File: config.mk
export PLATFORM = ihp-sg13g2
export DESIGN_NAME = fetch_stage
export DESIGN_NICKNAME = d
export VERILOG_FILES = /design/src/rtl/mips_pkg.sv /design/src/rtl/if_id_reg.sv /design/src/rtl/fetch_stage.sv
export SDC_FILE = /design/constraint.sdc
export NUM_CORES = 1
export LEC_CHECK = 0
export CAP_MARGIN = 5
export CORE_MARGIN = 20
export CORE_UTILIZATION = 55
export CTS_BUF_LIST = sg13g2_buf_16
export DETAILED_ROUTE_END_ITERATION = 10
export DONT_BUFFER_PORTS = 1
export PLACE_DENSITY = 0.82
export SLEW_MARGIN = 20
export SYNTH_ARGS = -nofsm -noshare
export SYNTH_HDL_FRONTEND = slang
export SYNTH_SLANG_ARGS = --single-unit
File: constraint.sdc
create_clock -name clk -period 1.71 [get_ports clk]
set_clock_uncertainty 0.1 [all_clocks]
set_input_delay 0.2565 -clock clk [delete_from_list [all_inputs] [get_ports clk]]
set_output_delay 0.2565 -clock clk [all_outputs]
set_load 0.02 [all_outputs]
File: src/rtl/mips_pkg.sv
// Shared types and constants for the MIPS pipeline front end.
package mips_pkg;

  localparam int unsigned XLEN = 32;

  localparam logic [XLEN-1:0] RESET_PC_DEFAULT = 32'h0000_0000;
  localparam logic [XLEN-1:0] INSTR_NOP        = 32'h0000_0000;

  typedef enum logic [1:0] {
    S_REQ  = 2'd0,
    S_WAIT = 2'd1,
    S_HOLD = 2'd2
  } fetch_state_t;

endpackage

File: src/rtl/if_id_reg.sv
// IF/ID pipeline register: enable loads a valid instruction, flush inserts a bubble.
module if_id_reg
  import mips_pkg::*;
(
  input  logic            clk,
  input  logic            rst_n,
  input  logic            en,
  input  logic            flush,
  input  logic [XLEN-1:0] instr_d,
  input  logic [XLEN-1:0] pc4_d,
  output logic [XLEN-1:0] instr_q,
  output logic [XLEN-1:0] pc4_q,
  output logic            valid_q
);

  logic [XLEN-1:0] instr_nxt;
  logic [XLEN-1:0] pc4_nxt;
  logic            valid_nxt;

  // Flush only clears valid; the stale payload is harmless behind valid=0.
  always_comb begin
    instr_nxt = instr_q;
    pc4_nxt   = pc4_q;
    valid_nxt = valid_q;
    if (flush) begin
      valid_nxt = 1'b0;
    end else if (en) begin
      instr_nxt = instr_d;
      pc4_nxt   = pc4_d;
      valid_nxt = 1'b1;
    end
  end

  always_ff @(posedge clk or negedge rst_n) begin
    if (!rst_n) begin
      instr_q <= INSTR_NOP;
      pc4_q   <= '0;
      valid_q <= 1'b0;
    end else begin
      instr_q <= instr_nxt;
      pc4_q   <= pc4_nxt;
      valid_q <= valid_nxt;
    end
  end

endmodule

File: src/rtl/fetch_stage.sv
// Instruction fetch: PC, single-outstanding imem handshake, IF/ID load control.
module fetch_stage
  import mips_pkg::*;
#(
  parameter logic [31:0] RESET_PC = RESET_PC_DEFAULT
) (
  input  logic        clk,
  input  logic        rst_n,
  input  logic [31:0] pc_next,
  input  logic        redirect,
  input  logic        stall,
  output logic        imem_req,
  output logic [31:0] imem_addr,
  input  logic        imem_ready,
  input  logic        imem_rvalid,
  input  logic [31:0] imem_rdata,
  output logic [31:0] pc,
  output logic [31:0] pc_plus4,
  output logic [31:0] if_id_instr,
  output logic [31:0] if_id_pc4,
  output logic        if_id_valid,
  output logic        fetch_busy
);

  fetch_state_t    state_q, state_d;
  logic [XLEN-1:0] pc_q, pc_d;
  logic [XLEN-1:0] hold_buf_q, hold_buf_d;
  logic            kill_q, kill_d;

  logic            ifid_en;
  logic            ifid_flush;
  logic [XLEN-1:0] ifid_instr;
  logic            resp_done;

  assign pc        = pc_q;
  assign pc_plus4  = pc_q + XLEN'(4);
  assign imem_req  = (state_q == S_REQ);
  assign imem_addr = pc_q;
  assign resp_done = (state_q == S_WAIT) && imem_rvalid && !kill_q;
  assign fetch_busy = (state_q != S_HOLD) && !resp_done;
  assign ifid_instr = (state_q == S_HOLD) ? hold_buf_q : imem_rdata;

  // Next-state and IF/ID control; redirect overrides stall and completion.
  always_comb begin
    state_d    = state_q;
    pc_d       = pc_q;
    hold_buf_d = hold_buf_q;
    kill_d     = kill_q;
    ifid_en    = 1'b0;
    ifid_flush = 1'b0;
    if (redirect) begin
      pc_d       = pc_next;
      ifid_flush = 1'b1;
      unique case (state_q)
        S_REQ: begin
          if (imem_ready) begin
            state_d = S_WAIT;
            kill_d  = 1'b1;
          end
        end
        S_WAIT: begin
          if (imem_rvalid) begin
            state_d = S_REQ;
            kill_d  = 1'b0;
          end else begin
            kill_d = 1'b1;
          end
        end
        S_HOLD: begin
          state_d    = S_REQ;
          hold_buf_d = '0;
        end
        default: state_d = S_REQ;
      endcase
    end else begin
      unique case (state_q)
        S_REQ: begin
          if (imem_ready) state_d = S_WAIT;
          ifid_flush = !stall;
        end
        S_WAIT: begin
          if (imem_rvalid && kill_q) begin
            kill_d     = 1'b0;
            state_d    = S_REQ;
            ifid_flush = !stall;
          end else if (imem_rvalid && !stall) begin
            ifid_en = 1'b1;
            pc_d    = pc_next;
            state_d = S_REQ;
          end else if (imem_rvalid) begin
            hold_buf_d = imem_rdata;
            state_d    = S_HOLD;
          end else begin
            ifid_flush = !stall;
          end
        end
        S_HOLD: begin
          if (!stall) begin
            ifid_en = 1'b1;
            pc_d    = pc_next;
            state_d = S_REQ;
          end
        end
        default: state_d = S_REQ;
      endcase
    end
  end

  always_ff @(posedge clk or negedge rst_n) begin
    if (!rst_n) begin
      state_q    <= S_REQ;
      pc_q       <= RESET_PC;
      hold_buf_q <= '0;
      kill_q     <= 1'b0;
    end else begin
      state_q    <= state_d;
      pc_q       <= pc_d;
      hold_buf_q <= hold_buf_d;
      kill_q     <= kill_d;
    end
  end

  if_id_reg u_if_id (
    .clk     (clk),
    .rst_n   (rst_n),
    .en      (ifid_en),
    .flush   (ifid_flush),
    .instr_d (ifid_instr),
    .pc4_d   (pc_plus4),
    .instr_q (if_id_instr),
    .pc4_q   (if_id_pc4),
    .valid_q (if_id_valid)
  );

endmodule

==> results of run 1 <==
where the power goes:
group | total [W] | switching (W) | internal (W)
combinational | 0.00150 | 0.000736 | 0.000769
clock | 0.00555 | 0.00140 | 0.00415
sequential | 0.00677 | 0.00100 | 0.00577
final timing paths:
check	startpoint	end	cells past startpoint	slack, ns
max reg2reg	imem_addr[4]	u_if_id.pc4_q[18]	12	-0.04
max in group asynchronous	rst_n	u_if_id.pc4_q[1]	0	1.39
max	imem_addr[4]	pc_plus4[18]	7	-0.13
min reg2reg	hold_buf_q[1]	hold_buf_q[1]	2	0.20
min in group clk	pc_next[23]	imem_addr[23]	1	0.02
min	rst_n	u_if_id.pc4_q[17]	0	-0.007
worst register-to-register path, stage delays in order, from the launching register on:
cell,delay (ns)
dfrbpq_1,0.18
nand4_1,0.18
nor3_2,0.15
buf_8,0.12
buf_8,0.07
nand4_1,0.18
xnor2_1,0.19
buf_1,0.10
buf_1,0.07
buf_1,0.06
buf_1,0.07
buf_2,0.07
mux2_1,0.11
kinds of logic (layout without fill, tap and decap cells):
logic type / count (synthesis) / count (layout) / share of synthesized area
xor gates and xnor gates: 29 / 29 / 0.03743
and+or+nand+nor: 96 / 96 / 0.07761
AOI/OAI and AO/OA: 45 / 45 / 0.03662
DFF: 132 / 132 / 0.5750
muxes: 123 / 123 / 0.1985
buffers and inverters: 103 / 297 / 0.07486
per-layer routing:
layer,vias up,track usage
Metal3,169,0.1691
Metal1,2277,-
Metal2,2411,0.2892
Metal5,-,0
Metal4,0,0.002286
repair_timing:
item,CTS,global route
hold buffers,55,1
setup buffers,30,21
endpoints found under the hold margin,55,1
gates resized for setup,19,18
endpoints found under the setup margin,48,47
pin swaps,9,19
placed cells by master (no fill, tap or decap), types with 5 or more instances in the layout:
cell / netlist / final
dfrbpq_1: 132 / 130
mux2_1: 123 / 123
buf_1: 44 / 98
dlygate4sd3_1: 0 / 56
buf_16: 0 / 51
nand3_1: 44 / 44
inv_1: 38 / 42
o21ai_1: 41 / 41
buf_2: 8 / 40
xnor2_1: 24 / 24
nand2_1: 16 / 14
nand4_1: 10 / 10
nor2_1: 12 / 10
buf_8: 6 / 8
xor2_1: 5 / 5
sequential cells by signal (all words and copies together) (netlist names):
name and count:
hold_buf_q 32, u_if_id.valid_q 1, u_if_id.instr_q 32, imem_addr 32
kill_q 1, u_if_id.pc4_q 32, state_q 2
stage by stage:
step	hold WS, ns	worst slack [ns]	total power (W)
2_1_floorplan	0.1764	0.1563	0.007579
3_3_place_gp	0.1879	0.1771	0.007973
3_5_place_dp	0.1908	-0.1096	0.008045
4_1_cts	0.00003203	-0.05806	0.01374
5_1_grt	0.003330	-0.2155	0.01423
6_report	-0.007283	-0.1309	0.01382
final cells by class:
type                            instances  area [µm²]
Inverter                               38       206.8
Sequential cell                       132        6470
Clock inverter                          4       21.77
Fill cell                             642        4727
Timing Repair Buffer                  206        2297
Clock buffer                           49        2223
Multi-Input combinational cell        293        3993
==> impl_metrics.ini, run 1 <==
[drt]
drt-total-wl_um = 28290
drc = 0
postRouteAntennaNets = 0
wl_metal2_um = 14740
wl_metal3_um = 12510
via_per_inst = 6.727
vias = 4857
wl_per_cell_um = 39.18
top_layer = Metal4
first_iter_violations = 383
metal4_length_um = 1039
drtPass1Iterations = 4

[worst_setup_path]
critPathCaptureType = output pin
slowest_stage = xnor2_1
crit_family = simple AND/OR/NAND/NOR gates
worstSetupStartpointType = flop
crit_type = flop to output pin
crit_chain = nand4_1 > nor3_2 > buf_8 > buf_8 > nand4_1 > xnor2_1 > buf_2
crit_arrival_ns = 1.48
cp_max_fo = 4
cp.required_ns = 1.35
crit_buf_inv = 3
cp_slowest_stage_delay_ns = 0.19

[sta]
drv_fanout = 1
tightestPinTransition_ns = 0.3070
maxSlewViolCount = 0
fin_tns_setup_ns = -0.8093
rsz0062_at_grt = yes
final_hold_viol_count = 1
finalCritPeriodShare = 1.077
fmax_ghz = 0.5432
hold-worst-slack_ns = -0.007283
fin_ws_ns = -0.1309
relSlewSlack = 0.8776
fin_crit_ns = 1.841
setup_viol = 14

[cells_and_area]
antenna_cells = 0
syn2layout_area_growth_pct = 35.27
fin_nets = 790
instances_no_fill = 722
design_area_mm2 = 0.01521
fin_util = 0.7629
drive_gt1_frac = 0.1607

[global_routing]
grt_overflow_total = 0
antenna_found_initial = 0
grt_usage = 0.1116
grt_pass1_wl_um = 41300
grt_pass1_vias = 4959
grt_max_degree = 133

[clocking]
numCtsBuffers = 49
cts_tree = done
cts_root_buf = buf_16
clkTransAtPathRegs_ns = 0.02
cts_sinks = 132
clock_latency_ns = 0.28
cts_buffer_depth = 3
htree_levels = 5

[power]
power.density_mw_per_mm2 = 908.8
leakage_nw = 476.2
peakVddDrop_uv = 10070

[logic_synthesis]
avgSynthCellArea_um2 = 21.30
synth_flop_cell = dfrbpq_1
ys_types = 23
yosys.area.top_type = dfrbpq_1
ys_ff_latch = 132
syn_inst = 528
post-synth-top-count-cell = dfrbpq_1
synth_top_area_frac = 0.5750
ys_warn_count = 1
synthTopCellsByArea = dfrbpq_1, mux2_1, nand3_1, o21ai_1, xnor2_1
seq_area_frac_synth = 0.5750
yosys-top-cells-count = dfrbpq_1, mux2_1, buf_1, nand3_1, o21ai_1
synth_area_mm2 = 0.01125
synthesis.nets = 598

[worst_hold_path]
worstHoldPathType = input port to async pin

[floorplan]
die_area_mm2 = 0.03349
start_util = 0.5640
num_rows = 37
ioPinCount = 233
coreArea_mm2 = 0.01994
dieWidth_um = 183.0
tap_cells = 0
fp.dieH_um = 183.0

[status]
status = finished, violations left
violations = negative hold slack, max-fanout violations, negative setup slack

[placed_design]
io_buffers = 0
dp.final_hpwl_um = 17110
place_area_mm2 = 0.01148
place.gp.congestion = 0.6013
dp.cells = 568

[flow_run]
drv_cap = 0
(Power assumes the default switching activity.)
==> run 2, diff against run 1 <==
==> constraint.sdc (replaced) <==
create_clock -name clk -period 2.3 [get_ports clk]
set_clock_uncertainty 0.1 [all_clocks]
set_input_delay 0.115 -clock clk [delete_from_list [all_inputs] [get_ports clk]]
set_output_delay 0.115 -clock clk [all_outputs]
set_load 0.02 [all_outputs]
==> run 2 against run 1 <==
The run ends with max-fanout violations unresolved. Worst hold slack improved by 0.081 ns. Final cell count is 10% lower. Die area unchanged. Clock power fell by 26%. Critical path type unchanged.
==> impl_metrics.ini, run 2 (synthesis gave the netlist of run 1 again) <==
[power]
p_comb_frac = 0.095
switching_power_w = 0.002358
internal_power_w = 0.007904
power.density_mw_per_mm2 = 702.6
sw_frac_of_total = 0.2298
peakVddDrop_uv = 6667
clockPowerShare = 0.402
pwr-share-seq = 0.503
leakage_nw = 502.9

[worst_setup_path]
critPathCaptureType = output pin
crit_end = pc_plus4[24]
cp.depth = 8
cp_slowest_stage_delay_ns = 0.36
crit_type = flop to output pin
critPathLaunch = imem_addr[8]
crit_family = buffers and inverters
crit_buf_inv = 4
cp_max_fo = 8
r2r-start = imem_addr[19]
worst_r2r_endpoint = u_if_id.pc4_q[31]
slowest_stage = dfrbpq_1
crit_arrival_ns = 1.91
reg2reg_depth = 5
cp.required_ns = 2.09
reg2reg_slack_ns = 0.43
worstSetupStartpointType = flop
crit_chain = nand4_1 > buf_2 > nor3_2 > buf_2 > buf_1 > nand3_1 > xnor2_1 > buf_1

[flow_run]
drv_cap = 0

[global_routing]
grt_usage = 0.1066
grt_pass1_vias = 4705
antenna_found_initial = 0
grt_max_degree = 133
grt_pass1_wl_um = 39560
grt_overflow_total = 0

[clocking]
cts_root_buf = buf_16
cts_tree = done
htree_levels = 5
numCtsBuffers = 49
cts_sinks = 132
clock_latency_ns = 0.28
clkTransAtPathRegs_ns = 0.02
cts_buffer_depth = 3

[sta]
relSlewSlack = 0.8468
fin_tns_setup_ns = 0
fin_crit_ns = 2.125
drv_fanout = 3
setup_viol = 0
fmax_ghz = 0.4705
final_hold_viol_count = 0
hold-worst-slack_ns = 0.07332
finalCritPeriodShare = 0.9240
rsz0062_at_grt = no
maxSlewViolCount = 0
tightestPinTransition_ns = 0.3841

[cells_and_area]
drive_gt1_frac = 0.1015
layout_common_cells = dfrbpq_1, mux2_1, dlygate4sd3_1
final_common_cell = dfrbpq_1
antenna_cells = 0
instances_no_fill = 650
n_fill_cell = 702
fin_nets = 718
syn2layout_area_growth_pct = 29.90

[drt]
drc = 0
drtPass1Iterations = 4
drt-total-wl_um = 27790
vias = 4579
first_iter_violations = 356
via_per_inst = 7.045
metal4_length_um = 1108
postRouteAntennaNets = 0
wl_metal3_um = 11930
wl_per_cell_um = 42.75
wl_metal2_um = 14690

[floorplan]
die_area_mm2 = 0.03349
fp.dieH_um = 183.0
ioPinCount = 233
coreArea_mm2 = 0.01994
dieWidth_um = 183.0
num_rows = 37
start_util = 0.5640
tap_cells = 0

[placed_design]
io_buffers = 0
place.gp.congestion = 0.6068
dp.final_hpwl_um = 16580
dp.cells = 520

[worst_hold_path]
worstHoldPathType = input port to flop

[status]
violations = max-fanout violations
status = finished, violations left
run 2: worst min path at each step:
stage	startpoint	endpoint	depth (start not counted)
floorplan	redirect	u_if_id.valid_q	1
global placement	redirect	u_if_id.valid_q	1
detailed placement	redirect	u_if_id.valid_q	1
CTS	rst_n	imem_addr[28]	0
global route	stall	imem_addr[0]	3
finish	stall	imem_addr[24]	3
run 2: through the flow:
step	power, W	setup WS [ns]	util	cell area [µm²]
finish	0.01026	0.1748	0.7326	14610
global placement	0.005885	0.5012	0.5542	11050
floorplan	0.005635	0.7463	-	11250
CTS	0.01016	0.1079	0.7257	14470
detailed placement	0.005939	0.4396	0.5542	11050
global route	0.01054	0.04120	0.7326	14610
run 2: timing repair:
action	in CTS	in global routing
hold buffers	72	3
gates resized for setup	0	3
setup endpoints to repair	0	3
setup buffers	0	2
endpoints found under the hold margin	232	105
run 2: layer usage:
layer | track usage | up-vias | part of all wire
Metal1 | - | 2133 | -
Metal2 | 0.2716 | 2270 | 0.53
Metal4 | 0.004572 | 6 | 0.040
Metal5 | 0 | - | 0.0021
Metal3 | 0.1632 | 170 | 0.43
run 2: power by group through the flow:
stage / clock [W] / combinational (W) / sequential (W)
2_1_floorplan: 0 / 0.000731 / 0.00490
3_3_place_gp: 0 / 0.000749 / 0.00514
3_5_place_dp: 0 / 0.000785 / 0.00515
4_1_cts: 0.00412 / 0.000890 / 0.00516
5_1_grt: 0.00425 / 0.00105 / 0.00524
6_report: 0.00413 / 0.000973 / 0.00516
run 2: cell type report:
type                            count  area [µm²]  area share
Sequential cell                   132        6470      0.4429
Clock inverter                      4       21.77    0.001491
Inverter                           38       206.8     0.01416
Clock buffer                       49        2223      0.1522
Multi-Input combinational cell    293        3948      0.2703
Timing Repair Buffer              134        1738      0.1190
run 2: worst min-delay path: cells and delay by family:
kind	cells	cell delay [ns]
AO/OA/AOI/OAI	1	0.06
buffers and inverters	1	0.11
multiplexers	1	0.10
==> run 3, diff against run 2 <==
--- a/config.mk
+++ b/config.mk
@@ -6,7 +6,6 @@
 export NUM_CORES = 1
 export LEC_CHECK = 0
 export CAP_MARGIN = 5
-export CORE_MARGIN = 20
 export CORE_UTILIZATION = 55
 export CTS_BUF_LIST = sg13g2_buf_16
 export DETAILED_ROUTE_END_ITERATION = 10
==> run 3 against run 2 <==
The flow still finishes with violations (max-fanout violations). Via count decreased by 0.81%. Worst hold slack improved by 0.014 ns. Non-clock buffer count decreased by 3. Clock power about the same. First-iteration DRC count decreased by 19%. Critical endpoint is now pc_plus4[28].
==> impl_metrics.ini, run 3 (synthesis gave the netlist of run 1 again) <==
[power]
finalPower_w = 0.01024
leakage_nw = 507.3
peakVddDrop_uv = 6195
power.density_mw_per_mm2 = 705.7

[drt]
postRouteAntennaNets = 0
drc = 0
wl_metal3_um = 11970
wl_per_cell_um = 41.01
wl_metal2_um = 13820
drt-total-wl_um = 26530
metal4_length_um = 739
via_per_inst = 7.020
vias = 4542
drtPass1Iterations = 4
first_iter_violations = 290
top_layer = Metal4

[cells_and_area]
final_common_cell = dfrbpq_1
fin_nets = 715
syn2layout_area_growth_pct = 28.98
drive_gt1_frac = 0.09119
n_fill_cell = 705
antenna_cells = 0
layout_common_cells = dfrbpq_1, mux2_1, dlygate4sd3_1

[clocking]
cts_tree = done
clock_latency_ns = 0.29
cts_root_buf = buf_16
numCtsBuffers = 49
cts_sinks = 132
ctsResizeCount = 0
htree_levels = 5
clkTransAtPathRegs_ns = 0.02
cts_buffer_depth = 3
cts_setup_buffers = 0

[floorplan]
start_util = 0.5640
dieWidth_um = 178.0
die_area_mm2 = 0.03168
tap_cells = 0
coreArea_mm2 = 0.01994
fp.dieH_um = 178.0
num_rows = 37
ioPinCount = 233

[sta]
maxSlewViolCount = 0
fin_crit_ns = 2.149
final_hold_viol_count = 0
tightestPinTransition_ns = 0.5794
setup_viol = 0
rsz0062_at_grt = no
drv_fanout = 3
relSlewSlack = 0.7689
finalCritPeriodShare = 0.9343
fmax_ghz = 0.4654
hold-worst-slack_ns = 0.08731
fin_tns_setup_ns = 0

[flow_run]
drv_cap = 0

[worst_hold_path]
worstHoldPathType = input port to flop

[worst_setup_path]
cp.required_ns = 2.09
crit_type = flop to output pin
cp_max_fo = 8
critPathCaptureType = output pin
crit_arrival_ns = 1.93
worstSetupStartpointType = flop

[global_routing]
grt_usage = 0.1119
grt_pass1_wl_um = 39590
grt_overflow_total = 0
grt_pass1_vias = 4823
antenna_found_initial = 0
grt_max_degree = 133

[status]
status = finished, violations left
violations = max-fanout violations

[placed_design]
io_buffers = 0
dp.final_hpwl_um = 16320
place.gp.congestion = 0.6044
==> run 3: cell types whose count changed in the layout (fill, tap and decap cells not counted), sizes merged <==
cell / before / now
dlygate4sd3: 73 / 70
==> run 3: area by class of cell <==
class | instances | area (µm²) | area share
sequential | 132 | 6467 | 0.4458
multi-input combinational | 293 | 3937 | 0.2715
clock buffer | 49 | 2223 | 0.1532
clock inverter | 4 | 21.77 | 0.001501
timing repair buffer | 131 | 1649 | 0.1137
inverter | 38 | 206.8 | 0.01426
==> run 3: final timing paths <==
kind,startpoint,end,slack [ns],cells past startpoint
max,imem_addr[6],pc_plus4[28],0.15,6
min,stall,imem_addr[2],0.09,4
max reg2reg,state_q[1],u_if_id.instr_q[27],0.39,6
min reg2reg,hold_buf_q[27],hold_buf_q[27],0.20,2
max in group asynchronous,rst_n,u_if_id.instr_q[22],1.01,2
min in group asynchronous,rst_n,hold_buf_q[12],0.75,1
==> run 3: routing by layer <==
| metal | vias up | global-route usage |
|---|---|---|
| Metal5 | - | 0 |
| Metal4 | 0 | 0.004426 |
| Metal3 | 147 | 0.1763 |
| Metal2 | 2279 | 0.2778 |
| Metal1 | 2116 | - |
==> run 3: through the flow <==
step,cell area (µm²),instances,setup WS (ns),utilization
2_1_floorplan,11250,528,0.7463,-
3_3_place_gp,11070,523,0.5375,0.5553
3_5_place_dp,11070,523,0.5185,0.5553
4_1_cts,14440,645,0.2160,0.7244
5_1_grt,14500,647,0.02285,0.7275
6_report,14500,647,0.1512,0.7275
==> run 3: what timing repair did <==
item	in CTS	in global routing
setup endpoints to repair	0	0
endpoints found under the hold margin	224	118
hold buffers	69	2
==> run 3: worst max-delay path, cell delays in order (launching register included) <==
cell      delay, ns
dfrbpq_1       0.35
nand4_1        0.28
nor3_2         0.31
buf_1          0.23
nand4_1        0.16
xnor2_1        0.16
buf_1          0.18
==> run 3: where the power goes <==
| part | switching, W | total (W) | internal (W) |
|---|---|---|---|
| sequential | 0.000866 | 0.00515 | 0.00429 |
| combinational | 0.000428 | 0.000952 | 0.000524 |
| clock | 0.00104 | 0.00413 | 0.00308 |
